--- src/rtl/systolic_skew_feeder_pkg.sv ---
// Shared definitions for the systolic array edge feeders: controller state
// encoding, flush-length arithmetic and lane slicing helpers.
package systolic_pkg;

  typedef enum logic [2:0] {
    IDLE,
    CLEAR,
    STREAM,
    FLUSH,
    DONE
  } feeder_state_t;

  // Zero-injection cycles needed after the last beat so the deepest lane
  // drains and the PE accumulate pipeline absorbs the final product.
  function automatic int flush_len(input int lanes, input int flush_extra);
    return lanes - 1 + flush_extra;
  endfunction

  function automatic int lane_lsb(input int lane, input int width);
    return lane * width;
  endfunction

endpackage

--- src/rtl/systolic_skew_feeder_skew_delay_line.sv ---
// DEPTH-stage shift register with zero reset; the last stage is the
// registered output seen by the array.
module skew_delay_line #(
  parameter int WIDTH = 16,
  parameter int DEPTH = 1
) (
  input  logic             clk,
  input  logic             reset_n,
  input  logic [WIDTH-1:0] din,
  output logic [WIDTH-1:0] dout
);

  logic [WIDTH-1:0] stage [DEPTH];

  always_ff @(posedge clk or negedge reset_n) begin
    if (!reset_n) begin
      for (int i = 0; i < DEPTH; i++) begin
        stage[i] <= '0;
      end
    end else begin
      stage[0] <= din;
      for (int i = 1; i < DEPTH; i++) begin
        stage[i] <= stage[i-1];
      end
    end
  end

  assign dout = stage[DEPTH-1];

endmodule

--- src/rtl/systolic_skew_feeder.sv ---
// Edge feeder for the systolic array: accepts LANES-wide beats and emits them
// diagonally skewed, with a leading PE clear and a trailing zero flush.
module systolic_skew_feeder
  import systolic_pkg::*;
#(
  parameter int WIDTH       = 16,
  parameter int LANES       = 4,
  parameter int FLUSH_EXTRA = 2
) (
  input  logic                   clk,
  input  logic                   reset_n,
  input  logic                   start,
  input  logic                   in_valid,
  output logic                   in_ready,
  input  logic [LANES*WIDTH-1:0] in_data,
  input  logic                   in_last,
  output logic [LANES*WIDTH-1:0] out_data,
  output logic                   pe_clear,
  output logic                   busy,
  output logic                   done
);

  localparam int FLUSH_LEN = flush_len(LANES, FLUSH_EXTRA);
  localparam int CNT_RAW   = $clog2(LANES + FLUSH_EXTRA);
  localparam int CNT_W     = (CNT_RAW < 1) ? 1 : CNT_RAW;
  localparam logic [CNT_W-1:0] FLUSH_LOAD = CNT_W'((FLUSH_LEN < 1) ? 0 : FLUSH_LEN - 1);

  feeder_state_t    state;
  feeder_state_t    state_next;
  logic [CNT_W-1:0] flush_cnt;
  logic [CNT_W-1:0] flush_cnt_next;
  logic             accept;
  logic [LANES*WIDTH-1:0] inject;

  always_ff @(posedge clk or negedge reset_n) begin
    if (!reset_n) begin
      state     <= IDLE;
      flush_cnt <= '0;
      pe_clear  <= 1'b0;
    end else begin
      state     <= state_next;
      flush_cnt <= flush_cnt_next;
      pe_clear  <= (state == CLEAR);
    end
  end

  always_comb begin
    state_next     = state;
    flush_cnt_next = flush_cnt;
    case (state)
      IDLE: begin
        if (start) begin
          state_next = CLEAR;
        end
      end
      CLEAR: begin
        state_next = STREAM;
      end
      STREAM: begin
        if (accept && in_last) begin
          state_next     = FLUSH;
          flush_cnt_next = FLUSH_LOAD;
        end
      end
      FLUSH: begin
        if (flush_cnt == '0) begin
          state_next = DONE;
        end else begin
          flush_cnt_next = flush_cnt - CNT_W'(1);
        end
      end
      DONE: begin
        state_next = IDLE;
      end
      default: begin
        state_next = IDLE;
      end
    endcase
  end

  // Beats are held off while the clear pulse is on the array so the first
  // product cannot collide with the accumulator reset.
  assign in_ready = (state == STREAM) && !pe_clear;
  assign accept   = in_ready && in_valid;
  assign busy     = (state != IDLE);
  assign done     = (state == DONE);
  assign inject   = accept ? in_data : '0;

  for (genvar r = 0; r < LANES; r++) begin : g_lane
    localparam int LSB = lane_lsb(r, WIDTH);
    skew_delay_line #(
      .WIDTH(WIDTH),
      .DEPTH(r + 1)
    ) u_delay (
      .clk    (clk),
      .reset_n(reset_n),
      .din    (inject[LSB +: WIDTH]),
      .dout   (out_data[LSB +: WIDTH])
    );
  end

endmodule

--- config.mk ---
export PLATFORM = asap7
export DESIGN_NAME = systolic_skew_feeder
export DESIGN_NICKNAME = d
export VERILOG_FILES = /design/src/rtl/systolic_skew_feeder_pkg.sv /design/src/rtl/systolic_skew_feeder_skew_delay_line.sv /design/src/rtl/systolic_skew_feeder.sv
export SDC_FILE = /design/constraint.sdc
export NUM_CORES = 1
export LEC_CHECK = 0
export ABC_AREA = 1
export BUFFER_PORTS_ARGS = -buffer_cell BUFx2_ASAP7_75t_R
export CAP_MARGIN = 20
export CORE_MARGIN = 2.5
export CORE_UTILIZATION = 30
export CORNER = BC
export DETAILED_ROUTE_END_ITERATION = 16
export HOLD_SLACK_MARGIN = 6.0
export MAX_ROUTING_LAYER = M5
export PLACE_DENSITY = 0.51
export SLEW_MARGIN = 10
export SYNTH_ARGS = -nofsm -noshare
export SYNTH_HDL_FRONTEND = slang
export SYNTH_SLANG_ARGS = --single-unit
--- constraint.sdc ---
# times in ps, capacitances in fF
create_clock -name clk -period 469 [get_ports clk]
set_input_delay 140.7 -clock clk [delete_from_list [all_inputs] [get_ports clk]]
set_output_delay 140.7 -clock clk [all_outputs]
set_load 0.5 [all_outputs]
**Word-level counts from Yosys, hierarchy flattened**

Index checks and enable logic that the tools add are counted.

- Flip-flop bits (word level): 167
- Bits in latches: 0
- RAM bits: 0
- ROM bits: 0
- Output and inout port bits: 68
- Word-level logic and storage cells: 40
- Memories kept: 0

- Add/subtract/negate cells: 1
- $mul: 0
- Divide/modulo/power cells: 0
- Magnitude comparators: 0
- Equal/unequal tests: 8
- Shifts and indexed selects: 0
- Mux-type cells: 8
- Bitwise operators: 0
- Reductions and logical operators: 10

Operators with widths:

| cell | count |
|---|---|
| 2-to-1 mux 64 bit | 1 |
| 2-to-1 mux 3 bit | 5 |
| one-hot mux 3 bit (4 select lines) | 1 |
| inequality test 2 bit (second input constant) | 4 |
| == test 3 x 2 -> 1 bit (second input constant) | 2 |
| logical NOT 3 bit | 2 |
| one-hot mux 3 bit (2 select lines) | 1 |
| AND reduction 3 bit | 2 |
| == test 3 x 1 -> 1 bit (second input constant) | 1 |
| == test 3 bit (second input constant) | 1 |
| logical AND 1 bit | 3 |
| nonzero test 3 bit | 1 |
| subtractor 3 x 1 -> 3 bit (second input constant) | 1 |
| nonzero test 2 bit | 1 |
| logical NOT 1 bit | 1 |

**Longest topological paths before layout**

Gate-level depths: netlist (run 1).

- Depth in word-level cells: 6
- Mapped depth: 7
- Mapped depth without buffers: 6

**By module**

Synthesis (run 1) repeated with hierarchy kept, for this count alone.

- Cell total of the unflattened synthesis: 492
- Area total of the unflattened synthesis: 89.565 um2

Modules (own cells, without submodules):

| module | times used | cells an instance | area an instance (um2) | sequential area each (um2) |
|---|---|---|---|---|
| skew_delay_line at g_lane[3].u_delay | 1 | 145 | 30.137 | 24.261 |
| skew_delay_line at g_lane[2].u_delay | 1 | 113 | 22.905 | 18.196 |
| skew_delay_line at g_lane[1].u_delay | 1 | 81 | 15.674 | 12.131 |
| systolic_skew_feeder | 1 | 120 | 13.574 | 2.654 |
| skew_delay_line at g_lane[0].u_delay | 1 | 33 | 7.275 | 6.065 |

**Least setup slack after synthesis (run 1)**

Ideal clock, no wire load.

- Kind: register -> output
- Start point: reg state[0]
- End point: out in_ready
- Arrival time: 130.6 ps
- Required time: 328.3 ps
- Path slack: 197.7 ps
- Cell stages (with the launch flop): 5
- Path buffers: 2
- Cells stage by stage: DFFASRHQNx1 -> NAND3x2 -> NOR2x2 -> BUFx12f -> BUFx12f

- Cells in the longest elaborated chain, start to end: 2

RTL lines:

| element | line | source |
|---|---|---|
| from (decl) | systolic_skew_feeder.sv:28 | `feeder_state_t state;` |
| from (signal assigned) | systolic_skew_feeder.sv:41 | `state <= state_next;` |
| == test 3 x 2 -> 1 bit | systolic_skew_feeder.sv:83 | `assign in_ready = (state == STREAM) && !pe_clear;` |
| logical AND 1 bit | systolic_skew_feeder.sv:83 |  |
| to (decl) | systolic_skew_feeder.sv:14 | `output logic in_ready,` |

No other way between the ends.

**Worst setup path in the final report (run 1)**

Ends and elaborated chain as after synthesis.

==> summary.md, run 1 <==
| Metric | Value |
|---|---|
| Longest Clk Path Bufs | 2 |
| CTS buffer count | 17 |
| Routed Wire Length | 1.53 mm |
| Die ar. | 481 µm² |
| TritonCTS clock tree | done |
| Syn Inst Count | 490 |
| Pin count of the biggest net entering global routing | 69 |
| Hold-fix buffers, CTS | 0 |
| Avg Cell Area, Syn | 0.175 µm² |
| Tcrit/Tclk final | 69.0% |
| Slowest CP cell | DFFASRHQNx1 |
| Die height | 21.9 µm |
| Rows | 61 |
| Die X | 21.9 µm |
| Synth warn | 1 |
| CP Buf/Inv Count | 1 |
| Top cells by area, synth | DFFASRHQNx1, INVx1, AND3x1 |
| Vias in the first global route | 4037 |
| Final setup fails | 0 |
| Core area | 277 µm² |
| Slew @ Worst Pin | 215 ps |
| Worst VDD drop | 2.37 mV |
| Critical Path Source Type | flip-flop |
| Max-slew headroom | 32.8% |
| Worst-path fanout max | 6 |
| Register area share after synthesis | 73.6% |
| Area leader, netlist | DFFASRHQNx1 |
| Crit path time final | 324 ps |
| Post-Syn Area | 86.0 µm² |
| Drt first pass iters | 2 |
| Number of port buffers | 136 |
| CTS resizes | 0 |
| Detail Placement HPWL | 1.11 mm |
| Fin. Hold Viols | 0 |
| First-pass GRT wire length | 2.30 mm |
| Wire length per cell | 1.72 µm |
| Top Family by Delay on Critical Path | flip-flops |
| Post-layout util | 38.7% |
| WP data arrival | 183 ps |
| RSZ-0062 raised after global routing | no |
| Worst Path Required | 328 ps |
| Total congestion overflow | 0 |
| CTS Sinks | 167 |
| Seq cells post-synth | 167 |
| Setup Fix Bufs, Post-CTS | 0 |
| R2r setup slk | 220 ps |
| Vias per cell | 4.87 |
| Max_cap viols | 0 |
| Initial Utilization | 31.0% |
| Max-slew violations | 0 |
| N_diodes | 0 |
| Area added between synthesis and finish | 25.0% |
| Synth top area share | 73.6% |
| Remaining DRCs | 0 |
| H-Tree Depth | 4 |
| Gr usage total | 5.16% |
| Outcome | finished, final reports clean |
| Setup crit end kind | output pin |
| Leakage | 39.5 nW |
| Hold Crit Class | flip-flop to flip-flop |
| Worst-Skew Late Latency | 65 ps |
| Number of I/O pins | 137 |
| Crit Path Class | flip-flop to output pin |
| Final #Nets | 824 |
| Sum Neg Setup Slack | 0 ps |
| Root buf cell | BUFx4 |
| Synth cell types | 21 |
| Vias | 4330 |
| Skew final | 6.82 ps |
| Crit path largest cell delay | 63 ps |
| Worst path cell trace | NAND3x2 -> NOR2x2 -> BUFx2 |
| PD cells | 11300 nW/µm² |
| Fmax achieved | 3.09 GHz |
| CTS clock-pin slew for the worst setup and hold paths | 15 ps |
| Share of cells above drive strength 1 | 25.6% |
| Post-route ant nets | 0 |
| GPL Wtd Cong | 0.537 |
| Initial drt markers | 151 |
## synth_stat cells
cell	n
OR3x2	1
AND2x4	1
NOR2x1	5
TIEHIx1	1
AO31x2	1
OAI21x1	5
INVx1	164
INVx3	1
BUFx2	57
NAND2x2	3
AOI21x1	3
NAND3x2	1
NAND2x1	2
AND3x1	57
NOR2x2	3
INVx2	3
BUFx12f	2
DFFASRHQNx1	167
AND3x4	9
AO21x1	1
BUFx6f	3
## layer usage
layer / global-route usage [%] / vias up / wire (µm)
M1: - / 1690 / -
M2: 7.07 / 2335 / 512
M3: 6.80 / 214 / 638
M4: 3.38 / 91 / 221
M5: 2.61 / 0 / 153
M6: - / 0 / 0
M7: - / - / 0
## cell type report
cell class	count	area (µm²)
Tap cell	122	3.56
Timing Repair Buffer	142	10.7
Fill cell	1405	170
Sequential cell	167	63.3
Clock buffer	19	3.51
Clock inverter	12	1.56
Multi-Input combinational cell	92	10.1
Inverter	168	7.42
Tie cell	167	7.30
## worst register-to-register path, stage by stage (launching register included)
cell and delay [ps]:
DFFASRHQNx1 60, INVx3 14, NAND3x2 14, NOR2x2 11, BUFx3 46, NAND2x2 62, OAI21x1 14, OAI21x1 11
## logic make-up (layout without fill, tap and decap cells)
family | Yosys count | count (layout) | share of synthesized area, %
compound gates | 10 | 10 | 1.46
flops | 167 | 167 | 73.6
other cells | 1 | 167 | 0.0509
simple gates | 82 | 82 | 10.3
buf+inv | 230 | 341 | 14.6
## placed cells by master (no fill, tap or decap), types with 4 or more instances in the layout
cell type / instances
AND3x1: 57
AND3x4: 9
BUFx10: 16
BUFx2: 137
BUFx3: 5
DFFASRHQNx1: 167
INVx1: 164
INVx4: 5
INVx5: 4
NOR2x1: 5
OAI21x1: 5
TIEHIx1: 167
## flip-flops by register name, summed over array words and instances (netlist names)
signal / flops
flush_cnt: 3
g_lane.u_delay.dout: 64
g_lane.u_delay.stage: 96
pe_clear: 1
state: 3
## report_power, final
part / internal [mW] / total (mW) / switching (mW)
clock network: 0.225 / 0.444 / 0.219
logic: 0.111 / 0.264 / 0.153
registers: 0.465 / 0.504 / 0.0387
total: 0.801 / 1.21 / 0.410
## through the flow
stage / std cells / setup slack, ps / total power, mW / hold slack (ps) / instance area, µm²
2_1_floorplan: 656 / 198 / 0.742 / 30.8 / 93.3
3_3_place_gp: 857 / 165 / 0.781 / 30.9 / 102
3_5_place_dp: 857 / 167 / 0.782 / 31.1 / 102
4_1_cts: 888 / 145 / 1.23 / 26.9 / 107
5_1_grt: 889 / 137 / 1.26 / 27.0 / 108
6_report: 889 / 145 / 1.21 / 25.9 / 108
## path summary, 6_finish.rpt
kind,from,end,cells after the start
min reg2reg,g_lane[3].u_delay.stage[34],g_lane[3].u_delay.stage[18],1
max in group asynchronous,reset_n,g_lane[1].u_delay.dout[12],3
max,state[0],in_ready,3
max reg2reg,state[1],flush_cnt[1],7
min in group asynchronous,reset_n,g_lane[3].u_delay.dout[12],1
min,g_lane[3].u_delay.stage[34],g_lane[3].u_delay.stage[18],1
Power figures use the tool's default switching activity.
==> inputs of run 2 (changes only) <==
--- a/config.mk
+++ b/config.mk
@@ -14,7 +14,7 @@
 export DETAILED_ROUTE_END_ITERATION = 16
 export HOLD_SLACK_MARGIN = 6.0
 export MAX_ROUTING_LAYER = M5
-export PLACE_DENSITY = 0.51
+export PLACE_DENSITY = 0.53
 export SLEW_MARGIN = 10
 export SYNTH_ARGS = -nofsm -noshare
 export SYNTH_HDL_FRONTEND = slang
==> constraint.sdc (replaced) <==
# times in ps, capacitances in fF
create_clock -name clk -period 260 [get_ports clk]
set_input_delay 78 -clock clk [delete_from_list [all_inputs] [get_ports clk]]
set_output_delay 78 -clock clk [all_outputs]
set_load 0.5 [all_outputs]
==> run 2 against run 1 <==
Hold slack worse by 4.2 ps. Clock skew down 2.0 ps. Critical path depth unchanged. Routed wire length is 2.9% higher. Cell count grew 1.2%. Critical path type unchanged. Largest power group unchanged.
==> summary.md, run 2 (same netlist as run 1, synthesis figures left out) <==
| Metric | Value |
|---|---|
| Leakage | 40.7 nW |
| Sw Pwr | 770 µW |
| Initial drt markers | 71 |
| Comb pwr share | 22.5% |
| Vias in the first global route | 4105 |
| Final setup fails | 0 |
| Outcome | finished, final reports clean |
| Total congestion overflow | 0 |
| Drt first pass iters | 4 |
| Clock share of power | 37.4% |
| Crit path time final | 253 ps |
| First-pass GRT wire length | 2.39 mm |
| Max-slew violations | 0 |
| Fin. Hold Viols | 0 |
| Hold-fix buffers, CTS | 0 |
| H-Tree Depth | 4 |
| Tcrit/Tclk final | 97.1% |
| Vias | 4345 |
| CTS buffer count | 17 |
| Max_cap viols | 0 |
| Pin count of the biggest net entering global routing | 48 |
| Sequential power share | 40.1% |
| Crit Path Class | flip-flop to output pin |
| Number of flip-flops in the largest register | 96 |
| WP data arrival | 175 ps |
| Non-Filler Instances | 900 |
| Wire length per cell | 1.74 µm |
| Net Sw Frac | 34.2% |
| CTS clock-pin slew for the worst setup and hold paths | 15 ps |
| Critical Path Source Type | flip-flop |
| N_diodes | 0 |
| Design area | 109 µm² |
| Layout fillers | 1444 |
| RSZ-0062 raised after global routing | yes |
| Initial Utilization | 31.0% |
| Worst-path fanout max | 4 |
| Internal power | 1.48 mW |
| Worst VDD drop | 5.69 mV |
| Core area | 277 µm² |
| Number of I/O pins | 137 |
| Detail Placement HPWL | 1.21 mm |
| Max-slew headroom | 65.1% |
| Slew @ Worst Pin | 112 ps |
| Root buf cell | BUFx4 |
| Most flops, register | g_lane.u_delay.stage |
| Post-route ant nets | 0 |
| PD cells | 20600 nW/µm² |
| Final #Nets | 834 |
| Skew final | 4.83 ps |
| Longest Clk Path Bufs | 2 |
| Worst-Skew Late Latency | 65 ps |
| Placed Area | 103 µm² |
| Rows | 61 |
| Hold Crit Class | input port to flip-flop |
| Die height | 21.9 µm |
| GPL Wtd Cong | 0.539 |
| Area added between synthesis and finish | 27.0% |
| Share of cells above drive strength 1 | 26.6% |
| CTS Sinks | 167 |
| TritonCTS clock tree | done |
| Gr usage total | 5.32% |
| Fmax achieved | 3.96 GHz |
| Placed cells | 864 |
| Worst Path Required | 182 ps |
| R2r setup slk | 66 ps |
| Vias per cell | 4.83 |
| Die X | 21.9 µm |
| Setup crit end kind | output pin |
| Remaining DRCs | 0 |
| Commonest cells after routing, fill and taps aside | DFFASRHQNx1, TIEHIx1, INVx1, BUFx2, AND3x1 |
| Routed Wire Length | 1.57 mm |
| Number of port buffers | 136 |
| Die ar. | 481 µm² |
run 2: cell types whose count changed in the layout (fill, tap and decap cells not counted), sizes merged:
cell     previous run  this run
BUF               161       171
CKINVDC             2         4
INV               178       177
run 2: critical path, stage by stage (launching register included):
cell         delay [ps]
DFFASRHQNx1          60
NAND3x2              23
NOR2x2               13
BUFx3                15
run 2: cell type report:
class / instances / area, µm² / area share [%]
sequential: 167 / 63.3 / 58.0
clock buffer: 19 / 3.62 / 3.31
tie: 167 / 7.30 / 6.69
multi-input combinational: 92 / 10.1 / 9.25
clock inverter: 13 / 2.23 / 2.04
tap: 122 / 3.56 / 3.26
timing repair buffer: 152 / 11.7 / 10.7
inverter: 168 / 7.42 / 6.79
run 2: worst paths after layout:
path / from / cells past startpoint / end
min in group asynchronous: reset_n / 1 / g_lane[3].u_delay.stage[43]
hold / removal: in_data[39] / 2 / g_lane[2].u_delay.stage[39]
hold reg to reg: g_lane[1].u_delay.stage[26] / 1 / g_lane[1].u_delay.dout[10]
max in group asynchronous: reset_n / 2 / g_lane[1].u_delay.stage[20]
setup / recovery: state[2] / 3 / in_ready
setup reg to reg: state[2] / 7 / flush_cnt[0]
run 2: power groups by stage:
stage	registers (mW)	clock network [mW]	logic [mW]
final	0.904	0.842	0.507
after global routing	0.911	0.889	0.543
after CTS	0.905	0.858	0.508
after detailed placement	0.927	0	0.492
after global placement	0.925	0	0.490
after floorplan	0.920	0	0.417
run 2: per-stage QoR:
| step | TNS, ps | util [%] | power (mW) | hold WS, ps | setup slack, ps |
|---|---|---|---|---|---|
| global route | -1.84 | 39.4 | 2.34 | 18.1 | -1.84 |
| global placement | 0 | 37.1 | 1.41 | 30.9 | 66.0 |
| finish | 0 | 39.4 | 2.25 | 21.7 | 7.42 |
| floorplan | 0 | - | 1.34 | 30.8 | 51.4 |
| CTS | 0 | 39.3 | 2.27 | 20.6 | 1.49 |
| detailed placement | 0 | 37.1 | 1.42 | 31.1 | 64.9 |
run 2: metal layers:
layer | global-route usage (%) | up-vias | wire [µm]
M1 | - | 1711 | -
M2 | 7.40 | 2337 | 533
M5 | 2.36 | 0 | 139
M6 | - | 0 | 0
M7 | - | - | 0
M3 | 7.39 | 207 | 682
M4 | 3.19 | 90 | 214
run 2: timing repair:
item                                    in CTS  in global routing
pin swaps                                    0                  2
resized for setup                            0                  1
setup buffers                                2                  2
gates cloned                                 0                  0
endpoints found under the setup margin       1                  1
